[src/rtl/reg_serial_reader.sv]
// Serial read-out for the load/clear register: captures q_in on request and shifts it out
// as one framed word (start, LSB-first data, even parity, stop) on a single line.
module reg_serial_reader #(
  parameter int unsigned WIDTH   = 4,
  parameter int unsigned BIT_DIV = 4
) (
  input  logic             clk,
  input  logic             clr,
  input  logic [WIDTH-1:0] q_in,
  input  logic             sample,
  output logic             ready,
  output logic             busy,
  output logic             tx,
  output logic             done,
  output logic [7:0]       frame_cnt
);

  localparam int unsigned    IdxW    = (WIDTH > 1) ? $clog2(WIDTH) : 1;
  localparam logic [7:0]     DivLast = 8'(BIT_DIV - 1);
  localparam logic [IdxW-1:0] IdxLast = IdxW'(WIDTH - 1);

  typedef enum logic [2:0] {
    StIdle,
    StStart,
    StData,
    StParity,
    StStop
  } state_e;

  state_e            state_q, state_d;
  logic [7:0]        div_q, div_d;
  logic [IdxW-1:0]   idx_q, idx_d;
  logic [WIDTH-1:0]  shadow_q, shadow_d;
  logic [7:0]        cnt_q, cnt_d;
  logic              tx_q, tx_d;
  logic              ready_q, ready_d;
  logic              busy_q, busy_d;
  logic              done_q, done_d;
  logic              bit_end;

  assign bit_end = (div_q == DivLast);

  // Next-state, counters and shadow capture.
  always_comb begin
    state_d  = state_q;
    div_d    = div_q;
    idx_d    = idx_q;
    shadow_d = shadow_q;
    cnt_d    = cnt_q;
    done_d   = 1'b0;

    if (state_q != StIdle && !bit_end) begin
      div_d = div_q + 8'd1;
    end

    unique case (state_q)
      StIdle: begin
        if (sample) begin
          state_d  = StStart;
          shadow_d = q_in;
          div_d    = '0;
          idx_d    = '0;
        end
      end
      StStart: begin
        if (bit_end) begin
          state_d = StData;
          div_d   = '0;
          idx_d   = '0;
        end
      end
      StData: begin
        if (bit_end) begin
          div_d = '0;
          if (idx_q == IdxLast) begin
            state_d = StParity;
            idx_d   = '0;
          end else begin
            idx_d = idx_q + 1'b1;
          end
        end
      end
      StParity: begin
        if (bit_end) begin
          state_d = StStop;
          div_d   = '0;
        end
      end
      StStop: begin
        if (bit_end) begin
          state_d = StIdle;
          div_d   = '0;
          done_d  = 1'b1;
          cnt_d   = cnt_q + 8'd1;
        end
      end
      default: begin
        state_d = StIdle;
        div_d   = '0;
        idx_d   = '0;
      end
    endcase
  end

  // Outputs are computed from the next state so they register on the same edge as the state.
  always_comb begin
    tx_d    = 1'b1;
    ready_d = (state_d == StIdle);
    busy_d  = (state_d != StIdle);
    unique case (state_d)
      StIdle:   tx_d = 1'b1;
      StStart:  tx_d = 1'b0;
      StData:   tx_d = shadow_d[idx_d];
      StParity: tx_d = ^shadow_d;
      StStop:   tx_d = 1'b1;
      default:  tx_d = 1'b1;
    endcase
  end

  always_ff @(posedge clk or negedge clr) begin
    if (!clr) begin
      state_q  <= StIdle;
      div_q    <= '0;
      idx_q    <= '0;
      shadow_q <= '0;
      cnt_q    <= '0;
      tx_q     <= 1'b1;
      ready_q  <= 1'b1;
      busy_q   <= 1'b0;
      done_q   <= 1'b0;
    end else begin
      state_q  <= state_d;
      div_q    <= div_d;
      idx_q    <= idx_d;
      shadow_q <= shadow_d;
      cnt_q    <= cnt_d;
      tx_q     <= tx_d;
      ready_q  <= ready_d;
      busy_q   <= busy_d;
      done_q   <= done_d;
    end
  end

  assign tx        = tx_q;
  assign ready     = ready_q;
  assign busy      = busy_q;
  assign done      = done_q;
  assign frame_cnt = cnt_q;

endmodule

[config.mk]
export PLATFORM = ihp-sg13g2
export DESIGN_NAME = reg_serial_reader
export DESIGN_NICKNAME = d
export VERILOG_FILES = /design/src/rtl/reg_serial_reader.sv
export SDC_FILE = /design/constraint.sdc
export NUM_CORES = 1
export LEC_CHECK = 0
export ABC_AREA = 1
export BUFFER_PORTS_ARGS = -buffer_cell sg13g2_buf_2
export CAP_MARGIN = 15
export CORE_UTILIZATION = 61
export CTS_CLUSTER_DIAMETER = 60
export DETAILED_ROUTE_END_ITERATION = 6
export PLACE_DENSITY_LB_ADDON = 0.3
export SYNTH_ARGS = -nofsm -noshare
export SYNTH_HDL_FRONTEND = slang
export SYNTH_SLANG_ARGS = --single-unit
[constraint.sdc]
create_clock -name clk -period 2 [get_ports clk]
set_input_delay 0.4 -clock clk [delete_from_list [all_inputs] [get_ports clk]]
set_output_delay 0.4 -clock clk [all_outputs]
set_load 0.05 [all_outputs]
# Word level (Yosys, flattened, before mapping)
# Cells that the tools add are included.
[word_totals] register_bits=29 latch_bits=0 ram_bits=0 mem_bits_ro=0 input_bits=7 out_inout_bits=12 mem_count=0
[classes] add_sub_neg=3 mul=0 n_div=0 magnitude_cmp=1 eq_ne=9 shift=0 muxes=23 bitwise_logic=0 n_reduce_logical=10
[ops] op="$mux 8" count=3
[ops] op="$mux 3" count=6
[ops] op="$add 8x1->8 const B" count=2
[ops] op="$pmux 8 s2" count=1
[ops] op="$pmux 3 s5" count=1
[ops] op="$eq 3x2->1 const B" count=4
[ops] op="$eq 8x2->1 const B" count=1
[ops] op="$mux 2" count=4
[ops] op="$mux 4" count=2
[ops] op="$pmux 2 s4" count=1
[ops] op="$eq 3x1->1 const B" count=2
[ops] op="$logic_not 3->1" count=2
[ops] op="$reduce_bool 3->1" count=2
[ops] op="$reduce_or 4->1" count=1
[ops] op="$reduce_xor 4->1" count=1
[ops] op="$eq 3x3->1 const B" count=1
[ops] op="$lt 2x3->1 const B" count=1
[ops] op="$mux 1" count=3
[ops] op="$pmux 1 s3" count=1
[ops] op="$add 2x1->2 const B" count=1
[ops] op="$bmux 1 s2" count=1
[ops] op="$eq 2x2->1 const B" count=1
[ops] op="$reduce_and 2->1" count=1
[ops] op="$reduce_or 2->1" count=1
[ops] op="other kinds (2)" count=2

# Logic depth before layout (Yosys ltp)
# Gate-level depths: netlist of run 1.
[logic_depth] ltp_word=7 depth_mapped=13 depth_no_buf=13

# Worst setup path before layout of run 1
# OpenSTA, ideal clock, no wires.
[synth_path] path_type="input port to flip-flop" from="in sample" to="reg tx_q, in the netlist tx" setup_time_ps=117 arrival_ps=1004 t_required_ps=1883 slack_ps=880 stages=7 path_cell_list="nand2_2 -> o21ai_1 -> xor2_1 -> nand2_1 -> nand3_1 -> nand2_1 -> nand2_1"
[synth_between] elab_chain_len=5 word_cells_on_any_way=13 cone_classes="3 x eq/ne; 9 x mux; 1 x reduce/logical"
[synth_rtl] item="start: declaration" line="10" text="input logic sample,"
[synth_rtl] item="$mux 4 (*)" line="58" text="if (sample) begin"
[synth_rtl] item="$mux 4 (*)" line="56" text="unique case (state_q)"
[synth_rtl] item="via shadow_d[2]" line="33" text="logic [WIDTH-1:0] shadow_q, shadow_d;"
[synth_rtl] item="$bmux 1 s2" line="113" text="StData: tx_d = shadow_d[idx_d];"
[synth_rtl] item="$mux 1 (not written as such)" line="113"
[synth_rtl] item="$pmux 1 s3 (*)" line="110" text="unique case (state_d)"
[synth_rtl] item="end signal: assignment" line="137" text="tx_q <= tx_d;"
[synth_rtl] item="end: declaration" line="35" text="logic tx_q, tx_d;"
# Mark *: on every way through the listed nets, which the timed path passes. The rest lies on a longest branch. The select of a mux whose other input is x is not followed.
# A chain may end at the register's enable or synchronous reset.

# Final worst setup path of run 1
[layout_path] from="reg div_q[6]" to="reg tx_q, in the netlist tx"
[layout_between] word_cells_on_any_way=15 cone_classes="4 x eq/ne; 11 x mux"
[layout_lines] item="start: declaration" line="31" text="logic [7:0] div_q, div_d;"
[layout_lines] item="start signal: assignment" line="133" text="div_q <= div_d;"
[layout_lines] item="$eq 8x2->1 (*)" line="41" text="assign bit_end = (div_q == DivLast);"
[layout_lines] item="$mux 3, on equally long branches"
[layout_lines] item="$pmux 3 s5 (*)" line="56"
[layout_lines] item="via state_d[0]" line="30" text="state_e state_q, state_d;"
[layout_lines] item="$eq 3x2->1 or $eq 3x1->1 (tied branches)" line="110"
[layout_lines] item="$pmux 1 s3 (*)" line="110"
# Marked as above.

==> results of run 1 <==
## state kept, by name (all words and copies together), names as in the netlist
register   flops
busy           1
div_q          8
done           1
frame_cnt      8
idx_q          2
ready          1
shadow_q       4
state_q        3
tx             1
## cell type report
class	instances	area, µm²	area share, %
repair buffers	24	206.8	7.138
clock inverters	3	16.33	0.5636
clock buffers	9	81.65	2.818
multi-input cells	113	1034	35.69
inverters	25	137.9	4.759
flip-flops and latches	29	1421	49.03
## cell usage in the layout, fill, tap and decap left out, types with 3 or more instances in the layout
| cell | n |
|---|---|
| nand2_1 | 30 |
| dfrbpq_1 | 29 |
| inv_1 | 27 |
| buf_2 | 27 |
| nor2_1 | 20 |
| nand3_1 | 12 |
| nor3_1 | 10 |
| xnor2_1 | 9 |
| o21ai_1 | 7 |
| buf_1 | 6 |
| nand2b_1 | 4 |
| nand2_2 | 4 |
| nor2_2 | 3 |
| nor2b_2 | 3 |
| a21oi_1 | 3 |
## power breakdown
part	switching (µW)	internal (µW)
Combinational	9.43	4.70
Sequential	0	760
Clock	133	92.5
Total	142	857
## path summary, 6_finish.rpt
check | endpoint | slack, ns | cells past startpoint
worst max-delay path | tx | 0.64 | 10
worst min-delay path | frame_cnt[7] | 0.28 | 1
worst max register to register | tx | 0.64 | 10
worst min register to register | frame_cnt[7] | 0.28 | 1
max in group asynchronous | div_q[6] | 1.16 | 3
min in group asynchronous | shadow_q[1] | 0.42 | 1
## worst max-delay path: stages, from the launching register on
cell and delay, ns:
dfrbpq_1 0.20, nor2_1 0.08, nand2_1 0.10, nor2_2 0.10
buf_1 0.18, nor2b_2 0.08, nor3_2 0.12, nand2_1 0.13
nor2_1 0.09, nand3_1 0.12, nand2_1 0.05
## cells by family (layout without fill, tap and decap cells)
logic type / after synthesis / count (layout)
compound gates: 10 / 10
xor+xnor: 11 / 11
buf+inv: 25 / 61
flops: 29 / 29
simple gates: 92 / 92
## per-stage QoR
stage               total power [µW]  instances  setup WS, ns
floorplan                      772.7        167        0.8797
global placement               785.0        191        0.6813
detailed placement             785.6        191        0.5827
CTS                             1005        203        0.6649
global route                    1030        203        0.4912
finish                         999.9        203        0.6370
## synth_stat cells
cell type	number
nand4_1	1
o21ai_1	7
dfrbpq_1	29
nand2_1	30
nor2_2	3
nor3_2	2
nor2b_1	2
nor2b_2	3
nor2_1	20
a21oi_1	3
nand3_1	12
nand2_2	4
inv_1	24
xnor2_1	9
nand2b_1	4
nor3_1	10
and2_1	1
inv_2	1
xor2_1	2
## metal layers
metal | global-route usage (%) | part of all wire, % | routed length (µm) | vias up
Metal5 | 0 | 0 | 0 | -
Metal4 | 0.9955 | 7.1 | 294 | 0
Metal3 | 8.817 | 38 | 1586 | 47
Metal2 | 17.77 | 55 | 2262 | 505
Metal1 | - | - | - | 615
==> results.ini, run 1 <==
[place]
port_buffers = 18
dp_hpwl_mm = 3.285
place_area_um2 = 2800
gp_congestion = 0.4726

[clocking]
cts_resized = 0
h-tree-depth = 3
cts_inserted_buffers = 9
cts-root-buf = buf_2
cts_tree = done
clk_pin_slew_ns = 0.05
cts_setup_buffers = 0
cts_hold_buffers = 0
cts.sinks = 29
clockBufferDepth = 2
clkLatencyLatePin_ns = 0.23

[setup_path]
arrival_ns = 1.47
cp_max_fo = 8
worstReg2RegStart = div_q[6]
crit_start = div_q[6]
criticalPathCategory = flop to flop
worstPathRequired_ns = 2.11
crit_path_end_kind = flop
cp-start-kind = flop

[synthesis]
synth.avg_cell_area_um2 = 15.53
synthMuxAreaShare_pct = 0
synth_comb_area_leader = simple AND/OR/NAND/NOR gates
syn-num-nets = 174
synth_compound_area_share_pct = 3.499
synth_cell_types = 19
ys_seq_elements = 29
syn_inst = 167
yosysTopAreaCell = dfrbpq_1
synth_warnings = 1
ys_seq_area_share_pct = 54.79
syn_area_um2 = 2593
synthSimpleGateAreaFrac_pct = 30.23
synthTopCellsByArea = dfrbpq_1 (55%), nand2_1 (8.4%), nor2_1 (5.6%), inv_1 (5.0%), xnor2_1 (5.0%)
synthDominantCellAreaShare_pct = 54.79
synth-xor-area-share_pct = 6.158

[timing]
finalMaxSlewViolations = 0
fin_skew_ns = 0.01186
fin_crit_sh_pct = 68.15
finalSetupTns_ns = 0
hold_violations = 0
final-setup-viol-count = 0
hold_ws_ns = 0.2824
fin_crit_ns = 1.363
tightestPinTransition_ns = 0.2545
drv_fanout = 0
rsz0062_at_grt = false
max_freq_mhz = 733.7
max-slew-margin-rel_pct = 89.85

[grt]
grt_pass1_wl_mm = 6.904
antenna_found_initial = 0
overflow = 0
grt_max_degree = 9
grtUsageTotal_pct = 6.577
grt_pass1_vias = 1165

[layout]
nFillCells = 174
n_antenna_cell = 0
fin_area_um2 = 2898
drive_above_1_share_pct = 19.70
final_util_pct = 73.94
areaGrowthSynthToFinish_pct = 11.76
nets = 209

[power_and_ir_drop]
powerDensity_nw_per_um2 = 345.1
cellLeakagePower_uw = 0.07923
vdd_ir_drop_max_mv = 4.732

[drt]
via_count = 1167
via_per_inst = 5.749
ant_nets = 0
wl_per_cell_um = 20.41
drcViolationCount = 0
drt_iter0_markers = 92
dr.pass1.iters = 4
wl_mm = 4.143

[hold_path]
hp-start = frame_cnt[7]
min_path_type = flop to flop

[floorplan]
dieArea_um2 = 10040
die_h_um = 100.2
chipWidth_um = 100.2
num_rows = 16
core_area_um2 = 3919
start_util_pct = 66.16
num_io_pins = 19
taps = 0

[job]
drv_cap = 0

[run_status]
status = completed

No activity file was read; power rests on OpenSTA's default activity.
==> run 2: changes to the inputs <==
CORE_UTILIZATION = 51   (was 61)
clock period = 1.23 ns   (was 2 ns; I/O delays follow)
==> run 2 against run 1 <==
  * Critical endpoint unchanged
  * Power is 76% higher
  * Cell count grew 11%
  * Non-clock buffer count rose by 23
  * Highest routed layer unchanged
==> results.ini, run 2 (synthesis results as in run 1) <==
[run_status]
status = completed

[layout]
final_util_pct = 65.65  ; -8.3 points
final_common_cell = inv_1
drive_above_1_share_pct = 27.43  ; +7.7 points
areaGrowthSynthToFinish_pct = 22.39
nets = 232  ; +11%
n_antenna_cell = 0  ; unchanged
fin_area_um2 = 3173  ; +9.5%
most-common-layout-cells = inv_1 (26), dfrbpq_1 (24), buf_1 (24)
nFillCells = 251  ; +44%

[timing]
tightestPinTransition_ns = 0.2358  ; -0.01870 ns
finalMaxSlewViolations = 0  ; unchanged
max-slew-margin-rel_pct = 90.60  ; +0.75 points
fin_crit_sh_pct = 95.12  ; +27 points
hold_violations = 0  ; unchanged
fin_crit_ns = 1.170  ; -0.1930 ns
drv_fanout = 0  ; unchanged
fin_skew_ns = 0.005120  ; -0.006742 ns
max_freq_mhz = 854.7  ; +16%
rsz0062_at_grt = true
final-setup-viol-count = 0  ; unchanged

[setup_path]
crit_top_cell = nand2_1
cp_max_fo = 5  ; -3
r2r_cells = 13  ; +3
worstPathRequired_ns = 1.33  ; -0.78 ns
r2r_setup_slack_ns = 0.06  ; -0.58 ns
cp-start-kind = flop
worstReg2RegStart = div_q[4]
crit_path_end_kind = flop
crit_chain = nor2_2 > nand2_2 > nor2_2 > buf_2 > nand2_1 > nand2_1 > nand2_2 > nand2_2 > nand2_1 > nand2_1 > nand2_1 > nand3_1 > nand2_1
crit_slowest_cell = dfrbpq_1
criticalPathCategory = flop to flop
critical-path-max-stage-delay_ns = 0.21  ; about the same
arrival_ns = 1.27  ; -0.20 ns
r2r_end = tx

[drt]
wl_mm = 4.242  ; +2.4%
ant_nets = 0  ; unchanged
wl_per_cell_um = 18.77  ; -8.0%
dr.pass1.iters = 4  ; unchanged
drt_iter0_markers = 104  ; +13%
drcViolationCount = 0  ; unchanged
via_per_inst = 5.469  ; -4.9%
via_count = 1236  ; +5.9%

[place]
gp_congestion = 0.4558  ; -3.6%
place_area_um2 = 2845  ; +1.6%
dp_hpwl_mm = 3.027  ; -7.9%
port_buffers = 18  ; unchanged

[clocking]
cts.sinks = 29  ; unchanged
cts_inserted_buffers = 9  ; unchanged
clockBufferDepth = 2  ; unchanged
clkLatencyLatePin_ns = 0.22  ; about the same
cts_hold_buffers = 0  ; unchanged
cts-root-buf = buf_4
cts_tree = done
clk_pin_slew_ns = 0.04  ; about the same
h-tree-depth = 3  ; unchanged

[grt]
grt_max_degree = 9  ; unchanged
grt_pass1_wl_mm = 6.825  ; -1.1%
grt_pass1_vias = 1190  ; +2.1%
antenna_found_initial = 0  ; unchanged
grtUsageTotal_pct = 5.734  ; -0.84 points
overflow = 0  ; unchanged

[power_and_ir_drop]
vdd_ir_drop_max_mv = 3.958  ; -16%
pwr-share-seq_pct = 70.6  ; -5.4 points
clock_power_share_pct = 28.1  ; +5.5 points
sw_frac_of_total_pct = 13.37  ; -0.87 points
cellLeakagePower_uw = 0.1189  ; +50%
power.switching_uw = 235.2  ; +65%
p_int_uw = 1524  ; +78%
finalPower_uw = 1759  ; +76%
powerDensity_nw_per_um2 = 554.3  ; +61%
pwr-share-comb_pct = 1.3  ; about the same

[floorplan]
num_io_pins = 19  ; unchanged
chipWidth_um = 106.3  ; +6.1%
die_h_um = 106.3  ; +6.1%
start_util_pct = 53.64  ; -13 points
dieArea_um2 = 11300  ; +13%
taps = 0  ; unchanged
core_area_um2 = 4834  ; +23%
num_rows = 18  ; +2

[hold_path]
min_path_type = input pin to async pin

[job]
drv_cap = 0  ; unchanged

==> run 2: what timing repair did <==
item                                   CTS  global route
cloned                                   0             0
endpoints found under the hold margin    0             0
setup buffers                            4            13
setup endpoints to repair                2            13
resized for setup                        4            15
pin swaps                                1            11
==> run 2: stage by stage <==
stage | setup TNS (ns) | worst slack (ns) | hold WS, ns | std cells
global route | -0.1213 | -0.04266 | 0.2443 | 226
global placement | 0 | 0.008392 | 0.2693 | 197
floorplan | 0 | 0.1278 | 0.2941 | 167
finish | 0 | 0.06002 | 0.2532 | 226
detailed placement | -0.06427 | -0.03942 | 0.2751 | 197
CTS | 0 | 0.01834 | 0.2486 | 213
==> run 2: cell type report <==
class                   count  area (µm²)  area share [%]
flip-flops and latches     29        1430           45.05
multi-input cells         113        1074           33.85
repair buffers             47       382.8           12.06
inverters                  25       139.7           4.403
clock buffers               9       130.6           4.117
clock inverters             3       16.33          0.5146
==> run 2: metal layers <==
layer	wire length (µm)	GRT usage, %	up-vias
Metal5	0	0	-
Metal2	2439	15.41	532
Metal3	1594	8.375	39
Metal4	207	0	0
Metal1	-	-	665
==> run 2: critical path: cells and delay by family, from the launching register on <==
kind	cells	cell delay, ns
buf+inv	1	0.12
flops	1	0.21
simple gates	12	0.72
==> run 2: worst max-delay path by stage <==
stage,start,endpoint,slack [ns],depth (start not counted)
floorplan,state_q[0],div_q[7],0.13,11
global placement,state_q[0],tx,0.008,10
detailed placement,state_q[0],div_q[7],-0.04,11
CTS,state_q[0],div_q[7],0.02,11
global route,div_q[4],tx,-0.04,12
finish,div_q[4],tx,0.06,13
==> run 2: power by group through the flow <==
stage,Combinational [µW],Sequential (µW),Clock (µW)
final,22.2,1240,495
after global routing,25.1,1240,558
after CTS,22.9,1240,510
after detailed placement,22.9,1250,0
after global placement,22.4,1250,0
after floorplan,1.54,1250,0
==> run 3: changes to the inputs <==
CELL_PAD_IN_SITES_DETAIL_PLACEMENT = 0   (was default)
CELL_PAD_IN_SITES_GLOBAL_PLACEMENT = 1   (was default)
CORE_UTILIZATION = 40   (was 51)
==> run 3 against run 2 <==
  * Sequential share of layout area shrank 0.11 points
  * Worst hold slack gained 0.0072 ns
  * The flow now finishes with violations (setup timing)
  * Non-clock buffer count grew 4
  * Critical path type unchanged
  * Fmax shrank 5.2%
  * Power grew 0.42%
  * Register-to-register slack lost 0.06 ns
  * Sequential power is essentially flat
  * Routed wire length grew 1.1%
  * Global-route usage shrank 1.3 points
==> results.ini, run 3 (synthesis results as in run 1) <==
[timing]
fin_crit_ns = 1.234  ; +0.06413 ns
max-slew-margin-rel_pct = 90.98  ; +0.39 points
finalMaxSlewViolations = 0  ; unchanged
finalSetupTns_ns = -0.004111  ; -0.004111 ns
rsz0062_at_grt = true
final-setup-viol-count = 1  ; +1
max_freq_mhz = 810.3  ; -5.2%
tightestPinTransition_ns = 0.2261  ; -0.009715 ns
fin_skew_ns = 0.004204  ; -0.0009158 ns
hold_violations = 0  ; unchanged
fin_crit_sh_pct = 100.3  ; +5.2 points
fin_ws_ns = -0.004111  ; -0.06413 ns
drv_fanout = 0  ; unchanged

[floorplan]
dieArea_um2 = 13340  ; +18%
taps = 0  ; unchanged
core_area_um2 = 6060  ; +25%
die_h_um = 115.5  ; +8.7%
num_io_pins = 19  ; unchanged
start_util_pct = 42.78  ; -11 points
num_rows = 20  ; +2
chipWidth_um = 115.5  ; +8.7%

[place]
dp_hpwl_mm = 3.143  ; +3.8%
gp_congestion = 0.4820  ; +5.7%
dp_slack_ns = -0.008592  ; +0.03083 ns
port_buffers = 18  ; unchanged
placed_cells = 200  ; +1.5%

[grt]
grt_pass1_vias = 1157  ; -2.8%
grtUsageTotal_pct = 4.454  ; -1.3 points
grt_pass1_wl_mm = 6.624  ; -2.9%
antenna_found_initial = 0  ; unchanged
overflow = 0  ; unchanged
grt_max_degree = 9  ; unchanged

[setup_path]
crit_path_end_kind = flop
crit_chain = nor3_2 > nand2_2 > buf_1 > o21ai_1 > buf_2 > xor2_1 > nand2_1 > nand3_1 > nand2_1 > nand2_1
crit_slowest_cell = dfrbpq_2
worstPathRequired_ns = 1.33  ; about the same
crit_top_cell = nand2_1
critical-path-max-stage-delay_ns = 0.20  ; about the same
arrival_ns = 1.33  ; +0.06 ns
cp_max_fo = 7  ; +2
criticalPathCategory = flop to flop
cp-start-kind = flop

[drt]
dr.pass1.iters = 4  ; unchanged
route.metal3.wl_mm = 1.671  ; +4.8%
via_count = 1185  ; -4.1%
metal4_length_um = 68  ; -67%
via_per_inst = 5.152  ; -5.8%
wl_metal2_mm = 2.549  ; +4.5%
wl_mm = 4.289  ; +1.1%
drcViolationCount = 0  ; unchanged
ant_nets = 0  ; unchanged
drt_iter0_markers = 43  ; -59%
wl_per_cell_um = 18.65  ; -0.65%

[job]
drv_cap = 0  ; unchanged

[power_and_ir_drop]
vdd_ir_drop_max_mv = 3.991  ; +0.83%
cellLeakagePower_uw = 0.1922  ; +62%
finalPower_uw = 1766  ; +0.42%
powerDensity_nw_per_um2 = 552.5  ; -0.32%

[layout]
drive_above_1_share_pct = 25.22  ; -2.2 points
nets = 236  ; +1.7%
n_antenna_cell = 0  ; unchanged
final_util_pct = 52.75  ; -13 points
most-common-layout-cells = buf_1 (29), inv_1 (26), nand2_1 (26)
final_cells = 230  ; +1.8%
areaGrowthSynthToFinish_pct = 23.30
final_common_cell = buf_1

[run_status]
violations = setup timing
status = finished, violations left

[clocking]
h-tree-depth = 3  ; unchanged
clockBufferDepth = 2  ; unchanged
cts_hold_buffers = 0  ; unchanged
cts_inserted_buffers = 9  ; unchanged
cts.sinks = 29  ; unchanged
cts-root-buf = buf_4
cts_tree = done
clkLatencyLatePin_ns = 0.22  ; about the same
clk_pin_slew_ns = 0.04  ; about the same

[hold_path]
min_path_type = input pin to flop

run 3: cell types whose count changed in the layout (fill, tap and decap cells not counted), sizes merged:
cell,change
buf,+4
run 3: worst max-delay path: cells and delay by family (launching register included):
kind,cells,cell delay [ns]
compound gates,1,0.11
xor+xnor,1,0.11
buf+inv,2,0.24
flops,1,0.20
simple gates,6,0.45
run 3: area by class of cell:
type                       count  area [µm²]
clock buffer                   9       130.6
inverter                      25       139.7
multi-input combinational    113        1049
sequential                    29        1437
fill                         360        2863
timing repair buffer          51       424.6
clock inverter                 3       16.33
run 3: what timing repair did:
| item | in CTS | in global routing |
|---|---|---|
| endpoints found under the setup margin | 1 | 12 |
| pin swaps | 2 | 9 |
| hold endpoints to repair | 0 | 0 |
| setup buffers | 2 | 18 |
| cloned | 0 | 0 |
| resized for setup | 0 | 15 |
run 3: metal layers:
metal | GRT usage, % | up-vias | part of all wire [%]
Metal1 | - | 670 | -
Metal3 | 6.785 | 19 | 39
Metal5 | 0 | - | 0
Metal4 | 0 | 0 | 1.6
Metal2 | 11.66 | 496 | 59
run 3: per-stage QoR:
stage / cell area (µm²) / hold WS, ns
6_report: 3197 / 0.2604
5_1_grt: 3197 / 0.2753
4_1_cts: 3030 / 0.2632
3_5_place_dp: 2865 / 0.2785
3_3_place_gp: 2865 / 0.2709
2_1_floorplan: 2593 / 0.2941
run 3: worst paths after layout:
| kind | cells past startpoint | slack [ns] | endpoint | from |
|---|---|---|---|---|
| worst max-delay path | 10 | -0.004 | tx | state_q[0] |
| worst min-delay path | 3 | 0.26 | shadow_q[0] | q_in[0] |
| worst max register to register | 10 | -0.004 | tx | state_q[0] |
| worst min register to register | 1 | 0.29 | frame_cnt[7] | frame_cnt[7] |
| max in group asynchronous | 2 | 0.66 | div_q[0] | clr |
| min in group asynchronous | 1 | 0.27 | idx_q[1] | clr |
run 3: report_power, final:
part | internal, µW | total (µW) | switching (µW)
Combinational | 8.53 | 24.1 | 15.5
Clock | 274 | 500 | 225
Sequential | 1240 | 1240 | 0
